--- src/rtl/serial_divider32_pkg.sv ---
// rtl/serial_divider32_pkg.sv - shared ALU constants and divider state encoding
package serial_divider32_pkg;

    localparam int DEFAULT_WIDTH = 32;
    localparam int COUNT_BITS    = 6;

    typedef enum logic [1:0] {
        IDLE = 2'd0,
        RUN  = 2'd1,
        DONE = 2'd2
    } state_t;

    // Quotient reported for a divide by zero.
    localparam logic [DEFAULT_WIDTH-1:0] DIV0_QUOTIENT = '1;

endpackage

--- src/rtl/div_subtract33.sv ---
// rtl/div_subtract33.sv - ripple-borrow subtractor (a + ~b + 1) for one divide step
module div_subtract33 #(
    parameter int N = 33
) (
    input  logic [N-1:0] a,
    input  logic [N-1:0] b,
    output logic [N-1:0] diff,
    output logic         borrow
);

    logic [N-1:0] b_inv;
    logic         carry;

    assign b_inv = ~b;

    // Full-adder chain with carry-in 1; a borrow is the absence of a final carry.
    always_comb begin
        carry = 1'b1;
        diff  = '0;
        for (int i = 0; i < N; i++) begin
            diff[i] = a[i] ^ b_inv[i] ^ carry;
            carry   = (a[i] & b_inv[i]) | (carry & (a[i] ^ b_inv[i]));
        end
        borrow = ~carry;
    end

endmodule

--- src/rtl/serial_divider32.sv ---
// rtl/serial_divider32.sv - iterative unsigned restoring divider with start/busy/done handshake
module serial_divider32
    import serial_divider32_pkg::*;
#(
    parameter int WIDTH = DEFAULT_WIDTH
) (
    input  logic             Clk,
    input  logic             Reset,
    input  logic             Start,
    input  logic [WIDTH-1:0] A,
    input  logic [WIDTH-1:0] B,
    output logic [WIDTH-1:0] Q,
    output logic [WIDTH-1:0] Rem,
    output logic             Busy,
    output logic             Done,
    output logic             DivByZero
);

    localparam logic [COUNT_BITS-1:0] LAST_ITER = COUNT_BITS'(WIDTH - 1);

    state_t                  state;
    logic [WIDTH-1:0]        dividend;
    logic [WIDTH-1:0]        divisor;
    logic [WIDTH:0]          p;
    logic [WIDTH-1:0]        quot;
    logic [COUNT_BITS-1:0]   count;

    logic [WIDTH:0]          p_shift;
    logic [WIDTH:0]          diff;
    logic                    sub_borrow;
    logic [WIDTH:0]          p_next;
    logic [WIDTH-1:0]        quot_next;
    logic                    unused_bits;

    // Bring the next dividend bit into the partial remainder.
    assign p_shift = {p[WIDTH-1:0], dividend[WIDTH-1]};

    div_subtract33 #(.N(WIDTH + 1)) u_sub (
        .a      (p_shift),
        .b      ({1'b0, divisor}),
        .diff   (diff),
        .borrow (sub_borrow)
    );

    // Restore on a negative trial difference, otherwise keep it and record a 1.
    assign p_next    = diff[WIDTH] ? p_shift : diff;
    assign quot_next = {quot[WIDTH-2:0], ~diff[WIDTH]};

    // The remainder never exceeds WIDTH bits and the sign is taken from diff.
    assign unused_bits = ^{p[WIDTH], sub_borrow};

    // Control FSM and datapath; results only move on the edge entering DONE.
    always_ff @(posedge Clk) begin
        if (Reset) begin
            state     <= IDLE;
            dividend  <= '0;
            divisor   <= '0;
            p         <= '0;
            quot      <= '0;
            count     <= '0;
            Q         <= '0;
            Rem       <= '0;
            Busy      <= 1'b0;
            Done      <= 1'b0;
            DivByZero <= 1'b0;
        end else begin
            Done <= 1'b0;
            case (state)
                IDLE, DONE: begin
                    if (Start) begin
                        if (B != '0) begin
                            dividend  <= A;
                            divisor   <= B;
                            p         <= '0;
                            quot      <= '0;
                            count     <= '0;
                            Busy      <= 1'b1;
                            DivByZero <= 1'b0;
                            state     <= RUN;
                        end else begin
                            Q         <= WIDTH'(DIV0_QUOTIENT);
                            Rem       <= A;
                            DivByZero <= 1'b1;
                            Done      <= 1'b1;
                            state     <= DONE;
                        end
                    end else begin
                        state <= IDLE;
                    end
                end
                RUN: begin
                    p        <= p_next;
                    quot     <= quot_next;
                    dividend <= {dividend[WIDTH-2:0], 1'b0};
                    count    <= count + 1'b1;
                    if (count == LAST_ITER) begin
                        Q     <= quot_next;
                        Rem   <= p_next[WIDTH-1:0];
                        Busy  <= 1'b0;
                        Done  <= 1'b1;
                        state <= DONE;
                    end
                end
                default: begin
                    state <= IDLE;
                    Busy  <= 1'b0;
                end
            endcase
        end
    end

endmodule

--- config.mk ---
export PLATFORM = ihp-sg13g2
export DESIGN_NAME = serial_divider32
export DESIGN_NICKNAME = d
export VERILOG_FILES = /design/src/rtl/serial_divider32_pkg.sv /design/src/rtl/div_subtract33.sv /design/src/rtl/serial_divider32.sv
export SDC_FILE = /design/constraint.sdc
export NUM_CORES = 1
export LEC_CHECK = 0
export BUFFER_PORTS_ARGS = -buffer_cell sg13g2_buf_2
export CAP_MARGIN = 20
export CELL_PAD_IN_SITES_DETAIL_PLACEMENT = 0
export CELL_PAD_IN_SITES_GLOBAL_PLACEMENT = 1
export CORE_UTILIZATION = 51
export CTS_BUF_LIST = sg13g2_buf_8
export CTS_CLUSTER_DIAMETER = 50
export DETAILED_ROUTE_END_ITERATION = 10
export GPL_TIMING_DRIVEN = 1
export PLACE_DENSITY = 0.95
export SLEW_MARGIN = 20
export SYNTH_ARGS = -nofsm -noshare
export SYNTH_HDL_FRONTEND = slang
export SYNTH_SLANG_ARGS = --single-unit
--- constraint.sdc ---
create_clock -name Clk -period 3.6 [get_ports Clk]
set_clock_uncertainty 0.2 [all_clocks]
set_input_delay 0.18 -clock Clk [delete_from_list [all_inputs] [get_ports Clk]]
set_output_delay 0.18 -clock Clk [all_outputs]
set_load 0.005 [all_outputs]
[After elaboration in Yosys (flattened, before gate mapping)]
Index checks and enable logic that the tools add are counted.
Word-level totals
  register bits after elaboration: 202
  input port bits: 67
  output and inout bits: 67
  logic and storage cells: 224
Cells by class
  add/subtract/negate cells: 1
  equality and inequality tests: 7
  muxes and demuxes: 33
  bitwise logic cells: 163
  reductions and logical operators: 9
Operators with widths (number)
  2-to-1 mux 32 bit: 11
  case mux 32 bit (2 select lines): 4
  bitwise XOR 1 bit: 65
  bitwise AND 1 bit: 63
  2-to-1 mux 31 bit: 2
  case mux 31 bit (2 select lines): 1
  NOT 32 -> 33 bit: 1
  OR 1 bit: 32
  nonzero test 32 bit: 1
  2-to-1 mux 6 bit: 2
  case mux 6 bit (2 select lines): 1
  AND reduction 3 bit: 3
  inequality test 2 bit, second input constant: 4
  adder 6 x 1 -> 6 bit, second input constant: 1
  equality test 6 x 5 -> 1 bit, second input constant: 1
  2-to-1 mux 1 bit: 6
  2-to-1 mux 2 bit: 3
  case mux 1 bit (2 select lines): 2
  case mux 2 bit (2 select lines): 1
  AND reduction 4 bit: 1
  equality test 2 x 1 -> 1 bit, second input constant: 1
  equality test 2 bit, second input constant: 1
  logical NOT 2 bit: 1
  NOT 1 bit: 2
  other kinds (3): 3

[Longest topological paths before layout]
Gate-level depths: netlist of the first run.
  depth after elaboration: 69
  depth in mapped cells: 16

[Cells and area by module]
Synthesis of the first run repeated with hierarchy kept, for this count alone.
Unflattened totals
  cell total of the unflattened synthesis: 1287
  area, all modules: 20280.1 um2
Modules (own cells, without submodules)
  serial_divider32: instances 1, cells an instance 1004, area an instance 17428.0 um2, seq. area each 9895.7 um2
  div_subtract33: instances 1, cells an instance 283, area an instance 2852.1 um2, seq. area each 0.0 um2

[Worst setup path after synthesis of the first run]
No wires, ideal clock.
  path type: register to register
  start: register divisor[6]
  end: register Rem[30]
  setup time: 138 ps
  arrival: 1910 ps
  data required time: 3262 ps
  slack: 1352 ps
  stages on the path, launching flop included: 16
  path buffers: 4
  period minus slack after synthesis: 2248 ps
  cells stage by stage: dfrbpq_1 > buf_8 > nor2b_1 > or2_1 > a221oi_1 > or3_2 > a221oi_1 > buf_4 > a21oi_2 > o21ai_1 > buf_8 > xnor2_1 > buf_8 > or4_1 > and4_1 > a221oi_1
On the way
  longest elaborated chain between the ends: 58
  elaborated cells between the ends (all ways): 60
  classes of those cells: mux (3); bitwise (57)
RTL lines
  start: declaration: line serial_divider32.sv:23  | logic [WIDTH-1:0] divisor;
  start signal: assignment: line serial_divider32.sv:57  | divisor <= '0;
  start signal: assignment: line serial_divider32.sv:73  | divisor <= B;
  NOT 32 -> 33 bit (*): line div_subtract33.sv:14  | assign b_inv = ~b;
  bitwise XOR 1 bit: line div_subtract33.sv:22  | carry = (a[i] & b_inv[i]) | (carry & (a[i] ^ b_inv[i]));
  bitwise AND 1 bit: line div_subtract33.sv:22
  OR 1 bit (*): line div_subtract33.sv:22
  bitwise AND 1 bit (*): line div_subtract33.sv:22
  OR 1 bit (*): line div_subtract33.sv:22
  bitwise AND 1 bit (*): line div_subtract33.sv:22
  OR 1 bit (*): line div_subtract33.sv:22
  (+42 left out)
  bitwise AND 1 bit: line div_subtract33.sv:22
  OR 1 bit: line div_subtract33.sv:22
  bitwise AND 1 bit: line div_subtract33.sv:22
  OR 1 bit: line div_subtract33.sv:22
  bitwise XOR 1 bit: line div_subtract33.sv:21  | diff[i] = a[i] ^ b_inv[i] ^ carry;
  2-to-1 mux 32 bit (*): line serial_divider32.sv:46  | assign p_next = diff[WIDTH] ? p_shift : diff;
  2-to-1 mux 32 bit (*): line serial_divider32.sv:96  | if (count == LAST_ITER) begin
  case mux 32 bit (2 select lines) (*): line serial_divider32.sv:68  | case (state)
  end signal: assignment: line serial_divider32.sv:98  | Rem <= p_next[WIDTH-1:0];
  end: declaration: line serial_divider32.sv:13  | output logic [WIDTH-1:0] Rem,
Mark *: on every way between the ends. The rest lies on a longest branch, timed or not. The select of a mux whose other input is x is not followed.
A chain may end at the register's enable or synchronous reset.

[Final worst setup path of the first run]
  start: register divisor[0]
  end: register Rem[13]
On the way
  longest elaborated chain between the ends: 69
  elaborated cells between the ends (all ways): 71
  classes of those cells: mux (3); bitwise (68)
RTL lines (line)
  NOT 32 -> 33 bit (*): div_subtract33.sv:14
  bitwise AND 1 bit or bitwise XOR 1 bit (tied branches): div_subtract33.sv:22
  OR 1 bit (*): div_subtract33.sv:22
  bitwise AND 1 bit (*): div_subtract33.sv:22
  OR 1 bit (*): div_subtract33.sv:22
  bitwise AND 1 bit (*): div_subtract33.sv:22
  OR 1 bit (*): div_subtract33.sv:22
  bitwise AND 1 bit (*): div_subtract33.sv:22
  (+53 left out)
  bitwise AND 1 bit: div_subtract33.sv:22
  OR 1 bit: div_subtract33.sv:22
  bitwise AND 1 bit: div_subtract33.sv:22
  OR 1 bit: div_subtract33.sv:22
  bitwise XOR 1 bit: div_subtract33.sv:21
  2-to-1 mux 32 bit (*): serial_divider32.sv:46
  2-to-1 mux 32 bit (*): serial_divider32.sv:96
  case mux 32 bit (2 select lines) (*): serial_divider32.sv:68
Marked as above.

==> flow_metrics.py, run 1 <==
metrics = {
    "placement": {
        "place_congestion": 0.502,
        "place_hpwl_um": 33900,
        "place_ws_ps": 658,
        "postPlaceCellArea_mm2": 0.0225,
        "portBuffers": 133,
    },
    "route": {
        "firstDrtPassIters": 4,
        "drtAntennaViolNets": 0,
        "num_vias": 10278,
        "metal4_length_um": 1320,
        "drt_wl_total_um": 43700,
        "drt-metal2-wl_um": 22100,
        "metal3_length_um": 20100,
        "drt_iter0_drc": 660,
        "drc": 0,
        "wire_per_inst_um": 24.3,
        "vias_per_cell": 5.72,
    },
    "global_route": {
        "grt_max_degree": 9,
        "grt_pass1_wl_um": 69000,
        "grt_util_metal4_pct": 0.0800,
        "grt_pass1_vias": 10509,
        "gr-total-overflow": 0,
        "busiest_layer": "Metal2",
        "grt_antenna_before_repair": 0,
        "grt_use_total_pct": 10.5,
        "grt.metal3_usage_pct": 17.4,
        "grtUsagemetal2_pct": 25.5,
    },
    "outcome": {
        "status": "finished, final reports clean",
    },
    "die": {
        "tap_cells": 0,
        "row_count": 52,
        "dieArea_mm2": 0.0545,
        "ios": 134,
        "design.core.area_mm2": 0.0389,
        "die_w_um": 233,
        "initial_core_util_pct": 51.6,
        "die_h_um": 233,
    },
    "synthesis": {
        "synth_top_area_share_pct": 49.3,
        "synthCells": 1312,
        "synth_seq_cells": 202,
        "ys_types": 41,
        "ys_warn_count": 1,
        "yosys.area.top_type": "dfrbpq_1",
        "ys_seq_area_share_pct": 49.3,
        "syn_area_mm2": 0.0201,
        "ys.flop_type": "dfrbpq_1",
        "avgSynthCellArea_um2": 15.3,
        "ys_top_cells_by_area": "dfrbpq_1, nand2_1, a21oi_1, o21ai_1, nor2_1",
    },
    "critical_path": {
        "worstSetupEndpointType": "register",
        "critical_path_class": "register to register",
        "cp-start-kind": "register",
        "cp_max_fo": 8,
        "critPathArrivalTime_ps": 2930,
        "required_ps": 3530,
    },
    "timing": {
        "slew_violations": 0,
        "setup_viol": 0,
        "finalCritPeriodShare_pct": 83.5,
        "rsz0062_at_grt": "no",
        "clock.fmax_ghz": 0.333,
        "worstMarginPinSlew_ps": 462,
        "finalHoldViolations": 0,
        "period_minus_slack_ps": 3010,
        "drv_fanout": 0,
        "max_slew_margin_pct": 81.6,
        "whs_ps": 105,
        "setup_ws_ps": 595,
        "setup_tns_ps": 0,
    },
    "final_layout": {
        "num_antenna_cells": 0,
        "drive_gt1_share_pct": 12.5,
        "finalNetCount": 1836,
        "syn_to_final_growth_pct": 25.0,
        "fin_area_mm2": 0.0251,
        "final_cell_mix": "nand2_1, dfrbpq_1, tiehi",
        "final_common_cell": "nand2_1",
    },
    "clock_tree": {
        "htreeDepth": 3,
        "clk_latency_ps": 290,
        "cts_sinks": 202,
        "cts_tree": "done",
        "cts_resized": 0,
        "cts-root-buf": "buf_8",
        "post-cts-setup-buffers": 0,
        "clockBufferDepth": 3,
        "path_clk_slew_ps": 30,
        "cts_buffers": 43,
    },
    "min_path": {
        "hp-class": "register to register",
    },
    "power_and_ir_drop": {
        "p_leak_nw": 994,
        "total_power_mw": 6.45,
        "ir_drop_v": 0.0127,
        "power_density_mw_per_mm2": 257,
    },
    "job": {
        "drv_cap": 0,
    },
}
==> Yosys cell counts (26+ instances only) <==
master	instances
xnor2_1	42
buf_1	88
nor2b_1	27
nand3_1	48
a21oi_1	161
nand2b_1	26
nand2_1	238
nor2_1	103
inv_1	30
a221oi_1	38
dfrbpq_1	202
nor3_1	81
o21ai_1	90
==> state kept, by name, summed over array words and instances (netlist names) <==
| register | count |
|---|---|
| Busy | 1 |
| DivByZero | 1 |
| Done | 1 |
| Q | 32 |
| Rem | 32 |
| count | 6 |
| dividend | 32 |
| divisor | 32 |
| p | 32 |
| quot | 31 |
| state | 2 |
==> repair_timing <==
action,CTS,global route
hold endpoints to repair,83,0
setup endpoints to repair,0,0
hold buffers,67,0
==> layer usage <==
layer | up-vias | part of all wire, %
Metal5 | - | 0.29
Metal1 | 5377 | -
Metal2 | 4650 | 51
Metal4 | 12 | 3.0
Metal3 | 239 | 46
==> worst paths after layout <==
kind / slack, ps / endpoint / cells after the start / start
worst max-delay path: 590 / Rem[13] / 13 / divisor[0]
worst max register to register: 590 / Rem[13] / 13 / divisor[0]
worst min-delay path: 110 / Rem[18] / 2 / Rem[18]
worst min register to register: 110 / Rem[18] / 2 / Rem[18]
==> critical path, stage by stage, from the launching register on <==
cell,delay [ps]
dfrbpq_1,190
nor2b_2,140
a221oi_1,140
o21ai_1,310
nand2_2,90
a221oi_1,290
a21oi_2,150
o21ai_1,200
xnor2_1,320
buf_2,220
buf_2,190
nor2_2,70
xnor2_1,130
a221oi_1,190
==> final cells by class <==
| class | count | area, µm² |
|---|---|---|
| fill | 1992 | 13800 |
| multi-input combinational | 966 | 8910 |
| clock inverter | 16 | 134 |
| timing repair buffer | 323 | 3200 |
| inverter | 31 | 171 |
| clock buffer | 56 | 1320 |
| sequential | 202 | 9900 |
| tie | 202 | 1470 |
==> metrics by stage <==
step	std cells	utilization [%]
after floorplan	1513	-
after global placement	1657	58.0
after detailed placement	1657	58.0
after CTS	1796	64.6
after global routing	1796	64.6
final	1796	64.6
==> power breakdown <==
part | internal [mW] | switching (mW)
clock | 1.17 | 0.713
sequential | 3.18 | 0.0753
combinational | 0.513 | 0.799
total | 4.86 | 1.59
==> logic make-up after synthesis <==
family / share of synthesized area (%)
and+or+nand+nor: 24.9
AOI/OAI and AO/OA: 15.2
DFF: 49.3
buffers and inverters: 6.30
xor gates and xnor gates: 3.90
muxes: 0.362
other: 0.0362
Power figures use the tool's default switching activity.
==> run 2, diff against run 1 <==
Settings changed: ABC_AREA from default to 1, CORE_UTILIZATION 51 to 48, PLACE_DENSITY 0.95 to 0.92.
Clock period 3.6 ns to 2.9 ns, I/O delays scaled along.
==> run 2 against run 1 <==
Compared with the run above: the flow now finishes with violations (negative setup slack); clock power grew 17%; total power grew 7.7%; die area grew 1.7%; combinational power shrank 36%; fmax shrank 27%; worst hold slack lost 10 ps; flip-flop and latch count is the same; sequential power grew 21%; non-clock buffer count grew 152; design area grew 3.8%; setup slack lost 1800 ps; global-route usage shrank 0.49 points; critical path type unchanged.
==> flow_metrics.py, run 2 <==
metrics = {
    "outcome": {
        "status": "finished with violations",
        "violations": "negative setup slack",
    },
    "die": {
        "initial_core_util_pct": 49.1,
        "tap_cells": 0,
        "row_count": 52,
        "die_w_um": 235,
        "dieArea_mm2": 0.0554,
        "design.core.area_mm2": 0.0392,
        "die_h_um": 235,
        "ios": 134,
    },
    "global_route": {
        "grt_pass1_wl_um": 66000,
        "gr-total-overflow": 0,
        "grt_max_degree": 9,
        "grt_use_total_pct": 10.1,
        "grt_pass1_vias": 10010,
        "grt_antenna_before_repair": 0,
    },
    "placement": {
        "place_congestion": 0.541,
        "place_hpwl_um": 31000,
        "portBuffers": 133,
        "place_ws_ps": -1380,
    },
    "synthesis": {
        "ys_seq_area_share_pct": 51.4,
        "ys_warn_count": 1,
        "synth_seq_cells": 202,
        "ys.flop_type": "dfrbpq_1",
        "syn_area_mm2": 0.0193,
        "yosysMostFrequentCell": "dfrbpq_1",
        "ys_top_cells_by_area": "dfrbpq_1, nand2_2, a21oi_1, o21ai_1, nand2_1",
        "ys_types": 27,
        "yosys.area.top_type": "dfrbpq_1",
        "avgSynthCellArea_um2": 16.4,
        "ys_top_cells_by_count": "dfrbpq_1, nand2_2, a21oi_1",
        "synth_top_area_share_pct": 51.4,
        "synthCells": 1178,
    },
    "critical_path": {
        "r2r-start": "divisor[0]",
        "worstSetupEndpointType": "register",
        "required_ps": 2860,
        "r2r_end": "p[21]",
        "reg2reg_slack_ps": -1220,
        "rr_worst_depth": 71,
        "critical_path_class": "register to register",
        "crit_top_cell": "nand2_2",
        "critPathArrivalTime_ps": 4090,
        "worst_path_max_delay_cell": "dfrbpq_2",
        "cp_max_fo": 7,
        "cp-start-kind": "register",
        "crit_path_max_incr_delay_ps": 190,
    },
    "route": {
        "metal3_length_um": 17700,
        "wire_per_inst_um": 22.7,
        "firstDrtPassIters": 5,
        "drc": 0,
        "drt_iter0_drc": 485,
        "drt_wl_total_um": 41900,
        "drtAntennaViolNets": 0,
        "vias_per_cell": 5.21,
        "num_vias": 9605,
        "metal4_length_um": 1150,
        "drt-metal2-wl_um": 23000,
    },
    "min_path": {
        "worstHoldStart": "Busy",
        "worstHoldEndpoint": "Busy",
        "hold_depth": 2,
        "hp-class": "register to register",
    },
    "timing": {
        "setup_ws_ps": -1220,
        "clock.fmax_ghz": 0.242,
        "worstMarginPinSlew_ps": 421,
        "finalCritPeriodShare_pct": 142,
        "setup_tns_ps": -78530,
        "finalHoldViolations": 0,
        "drv_fanout": 0,
        "slew_violations": 0,
        "max_slew_margin_pct": 83.2,
        "period_minus_slack_ps": 4120,
        "setup_viol": 66,
        "rsz0062_at_grt": "yes",
    },
    "clock_tree": {
        "cts_buffers": 43,
        "cts-root-buf": "buf_8",
        "path_clk_slew_ps": 30,
        "htreeDepth": 3,
        "clockBufferDepth": 3,
        "clk_latency_ps": 290,
        "cts_tree": "done",
        "cts_sinks": 202,
    },
    "final_layout": {
        "finalNetCount": 1883,
        "num_antenna_cells": 0,
        "final_cell_mix": "buf_1, tiehi, dfrbpq_1",
        "drive_gt1_share_pct": 27.8,
        "final_common_cell": "buf_1",
        "syn_to_final_growth_pct": 35.2,
    },
    "power_and_ir_drop": {
        "total_power_mw": 6.95,
        "p_leak_nw": 1000,
        "power_density_mw_per_mm2": 267,
        "ir_drop_v": 0.00734,
    },
    "job": {
        "drv_cap": 0,
    },
}
-- run 2: changes by cell type after synthesis, moves of 37 or more --
cell	delta
a21oi_1	-42
a221oi_1	-37
a22oi_1	+55
nand2_1	-134
nand2_2	+127
nor2_2	+49
nor2b_2	+56
nor3_1	-61
-- run 2: where the power goes --
part	switching, mW	internal (mW)
clock	0.865	1.33
sequential	0.0382	3.88
combinational	0.462	0.371
-- run 2: logic make-up (layout without fill, tap and decap cells) --
group	after synthesis	count (layout)	share of synthesized area, %
simple gates	501	501	24.8
xor+xnor	61	61	4.60
other cells	1	202	0.0377
flops	202	202	51.4
compound gates	286	286	14.1
buf+inv	127	590	5.08
-- run 2: worst max-delay path by stage --
| stage | from | cells past startpoint | slack (ps) | endpoint |
|---|---|---|---|---|
| 2_1_floorplan | divisor[0] | 71 | -1020 | p[2] |
| 3_3_place_gp | divisor[0] | 71 | -1220 | p[3] |
| 3_5_place_dp | divisor[0] | 71 | -1380 | p[5] |
| 4_1_cts | divisor[0] | 71 | -1150 | p[21] |
| 5_1_grt | divisor[0] | 71 | -1620 | p[21] |
| 6_report | divisor[0] | 71 | -1220 | p[21] |
-- run 2: per-layer routing --
layer	GRT usage [%]	share of wire, %	vias up
Metal5	0	0.0095	-
Metal4	0.189	2.7	2
Metal3	15.6	42	187
Metal2	25.5	55	4238
Metal1	-	-	5178
-- run 2: repair_timing --
item                       CTS  global route
setup buffers               78            15
hold endpoints to repair   100             0
pin swaps                   13            18
resized for setup           29            18
hold buffers                66             0
setup endpoints to repair   66            66
-- run 2: stage by stage --
step | instance area [µm²] | hold slack, ps | instances | util (%)
detailed placement | 22800 | 88.5 | 1628 | 58.1
global placement | 22800 | 83.3 | 1628 | 58.1
global route | 26000 | 116 | 1842 | 66.4
finish | 26000 | 95.2 | 1842 | 66.4
CTS | 26000 | 99.2 | 1842 | 66.2
floorplan | 20700 | 63.4 | 1379 | -
-- run 2: critical path: cells and delay by family, from the launching register on --
kind | cells | cell delay, ps
AND/OR/NAND/NOR | 67 | 3230
AO/OA/AOI/OAI | 1 | 90
flip-flops | 1 | 190
buffers and inverters | 3 | 230
-- run 2: cell type report --
type | count | area [µm²]
Sequential cell | 202 | 9900
Multi-Input combinational cell | 848 | 8480
Inverter | 44 | 254
Clock inverter | 20 | 158
Timing Repair Buffer | 475 | 4590
Tie cell | 202 | 1470
Clock buffer | 51 | 1200
Fill cell | 1921 | 13200
==> run 3, diff against run 2 <==
Settings changed: ABC_AREA 1 to default, CELL_PAD_IN_SITES_DETAIL_PLACEMENT 0 to default, CELL_PAD_IN_SITES_GLOBAL_PLACEMENT 1 to default, CORE_UTILIZATION 48 to 55, PLACE_DENSITY 0.92 to 0.85, SKIP_CTS_REPAIR_TIMING from default to 1.
==> run 3 against run 2 <==
Compared with the run above: the run now ends clean; wire length rose by 8.3%; fmax rose by 52%; largest cell class unchanged; largest power group unchanged; total power rose by 11%; count of clock-buffer cells in the layout fell by 6.
==> flow_metrics.py, run 3 (synthesis results as in run 1) <==
metrics = {
    "power_and_ir_drop": {
        "p_int_mw": 5.78,
        "total_power_mw": 7.70,
        "ir_drop_v": 0.00895,
        "clkPwrFrac_pct": 25.9,
        "seq_power_share_pct": 52.5,
        "power_density_mw_per_mm2": 309,
        "p_sw_mw": 1.91,
        "p_sw_share_pct": 24.9,
        "p_leak_nw": 831,
        "p_comb_share_pct": 21.6,
    },
    "placement": {
        "portBuffers": 133,
        "place_congestion": 0.507,
        "dp.cells": 1665,
        "place_hpwl_um": 35300,
    },
    "timing": {
        "finalHoldViolations": 0,
        "slew_violations": 0,
        "max_slew_margin_pct": 79.2,
        "drv_fanout": 0,
        "rsz0062_at_grt": "no",
        "worstMarginPinSlew_ps": 523,
        "setup_tns_ps": 0,
        "clock.fmax_ghz": 0.369,
        "finalCritPeriodShare_pct": 93.5,
        "setup_viol": 0,
        "period_minus_slack_ps": 2710,
    },
    "die": {
        "row_count": 50,
        "ios": 134,
        "dieArea_mm2": 0.0511,
        "die_h_um": 226,
        "tap_cells": 0,
        "die_w_um": 226,
        "initial_core_util_pct": 55.7,
        "design.core.area_mm2": 0.0360,
    },
    "final_layout": {
        "drive_gt1_share_pct": 12.3,
        "num_antenna_cells": 0,
        "final_cell_mix": "nand2_1, dfrbpq_1, tiehi",
        "finalNetCount": 1847,
        "final_common_cell": "nand2_1",
        "stdcell_count": 1796,
        "syn_to_final_growth_pct": 24.1,
    },
    "clock_tree": {
        "clockBufferDepth": 3,
        "path_clk_slew_ps": 30,
        "cts_sinks": 202,
        "htreeDepth": 3,
        "cts_tree": "done",
        "cts-root-buf": "buf_8",
        "clk_latency_ps": 270,
        "cts_buffers": 41,
    },
    "outcome": {
        "status": "finished, final reports clean",
    },
    "route": {
        "drc": 0,
        "drt-metal2-wl_um": 23600,
        "drtAntennaViolNets": 0,
        "metal3_length_um": 19600,
        "vias_per_cell": 5.92,
        "num_vias": 10631,
        "drt_iter0_drc": 922,
        "metal4_length_um": 2170,
        "firstDrtPassIters": 7,
        "drt_wl_total_um": 45400,
        "wire_per_inst_um": 25.3,
    },
    "global_route": {
        "grt_util_metal4_pct": 0.189,
        "grt_max_degree": 9,
        "busiest_layer": "Metal2",
        "grt_pass1_wl_um": 68300,
        "gr-total-overflow": 0,
        "grt_pass1_vias": 10123,
        "grtUsagemetal2_pct": 28.5,
        "grt.metal3_usage_pct": 17.6,
        "grt_use_total_pct": 11.3,
        "grt_antenna_before_repair": 0,
    },
    "min_path": {
        "hp-class": "primary input to register",
    },
    "critical_path": {
        "worstSetupEndpointType": "register",
        "cp_max_fo": 5,
        "critical_path_class": "register to register",
        "cp-start-kind": "register",
        "required_ps": 2810,
        "critPathArrivalTime_ps": 2620,
    },
    "job": {
        "drv_cap": 0,
    },
}
[run 3: final cells by class]
cell class,instances,area (µm²)
multi-input combinational,966,8910
timing repair buffer,336,3290
sequential,202,9900
inverter,31,171
fill,1742,11100
tie,202,1470
clock inverter,14,131
clock buffer,45,1060
[run 3: power groups by stage]
stage                     logic (mW)  clock network, mW  registers, mW
after floorplan                 1.33                  0           4.03
after global placement          1.46                  0           4.07
after detailed placement        1.52                  0           4.07
after CTS                       1.54               1.99           4.04
after global routing            1.80               2.10           4.05
final                           1.67               1.99           4.04
[run 3: metal layers]
metal,part of all wire [%],up-vias
Metal5,0,-
Metal4,4.8,0
Metal3,43,386
Metal2,52,4828
Metal1,-,5417
[run 3: per-stage QoR]
stage | area [µm²] | utilization, % | hold WS (ps) | worst slack, ps
finish | 24900 | 69.2 | 4.22 | 188
global route | 24900 | 69.2 | 0.101 | 28.8
CTS | 23800 | 66.1 | -165 | 96.1
detailed placement | 22600 | 62.8 | 94.8 | 116
global placement | 22600 | 62.8 | 90.5 | 310
floorplan | 21500 | - | 50.8 | 652
[run 3: final timing paths]
check	cells past startpoint	from	slack (ps)	endpoint
worst max-delay path	13	divisor[0]	190	Rem[27]
worst min-delay path	5	A[2]	4	dividend[2]
worst max register to register	13	divisor[0]	190	Rem[27]
worst min register to register	2	dividend[16]	100	dividend[17]
[run 3: critical path, cell delays in order (launching register included)]
cell	delay (ps)
dfrbpq_1	190
nor2b_2	150
a221oi_1	150
o21ai_1	240
nand2_2	100
a221oi_1	280
buf_1	140
buf_1	150
a21oi_2	120
a21oi_1	170
o21ai_1	160
a21oi_1	180
nor3_1	100
nor4_1	200
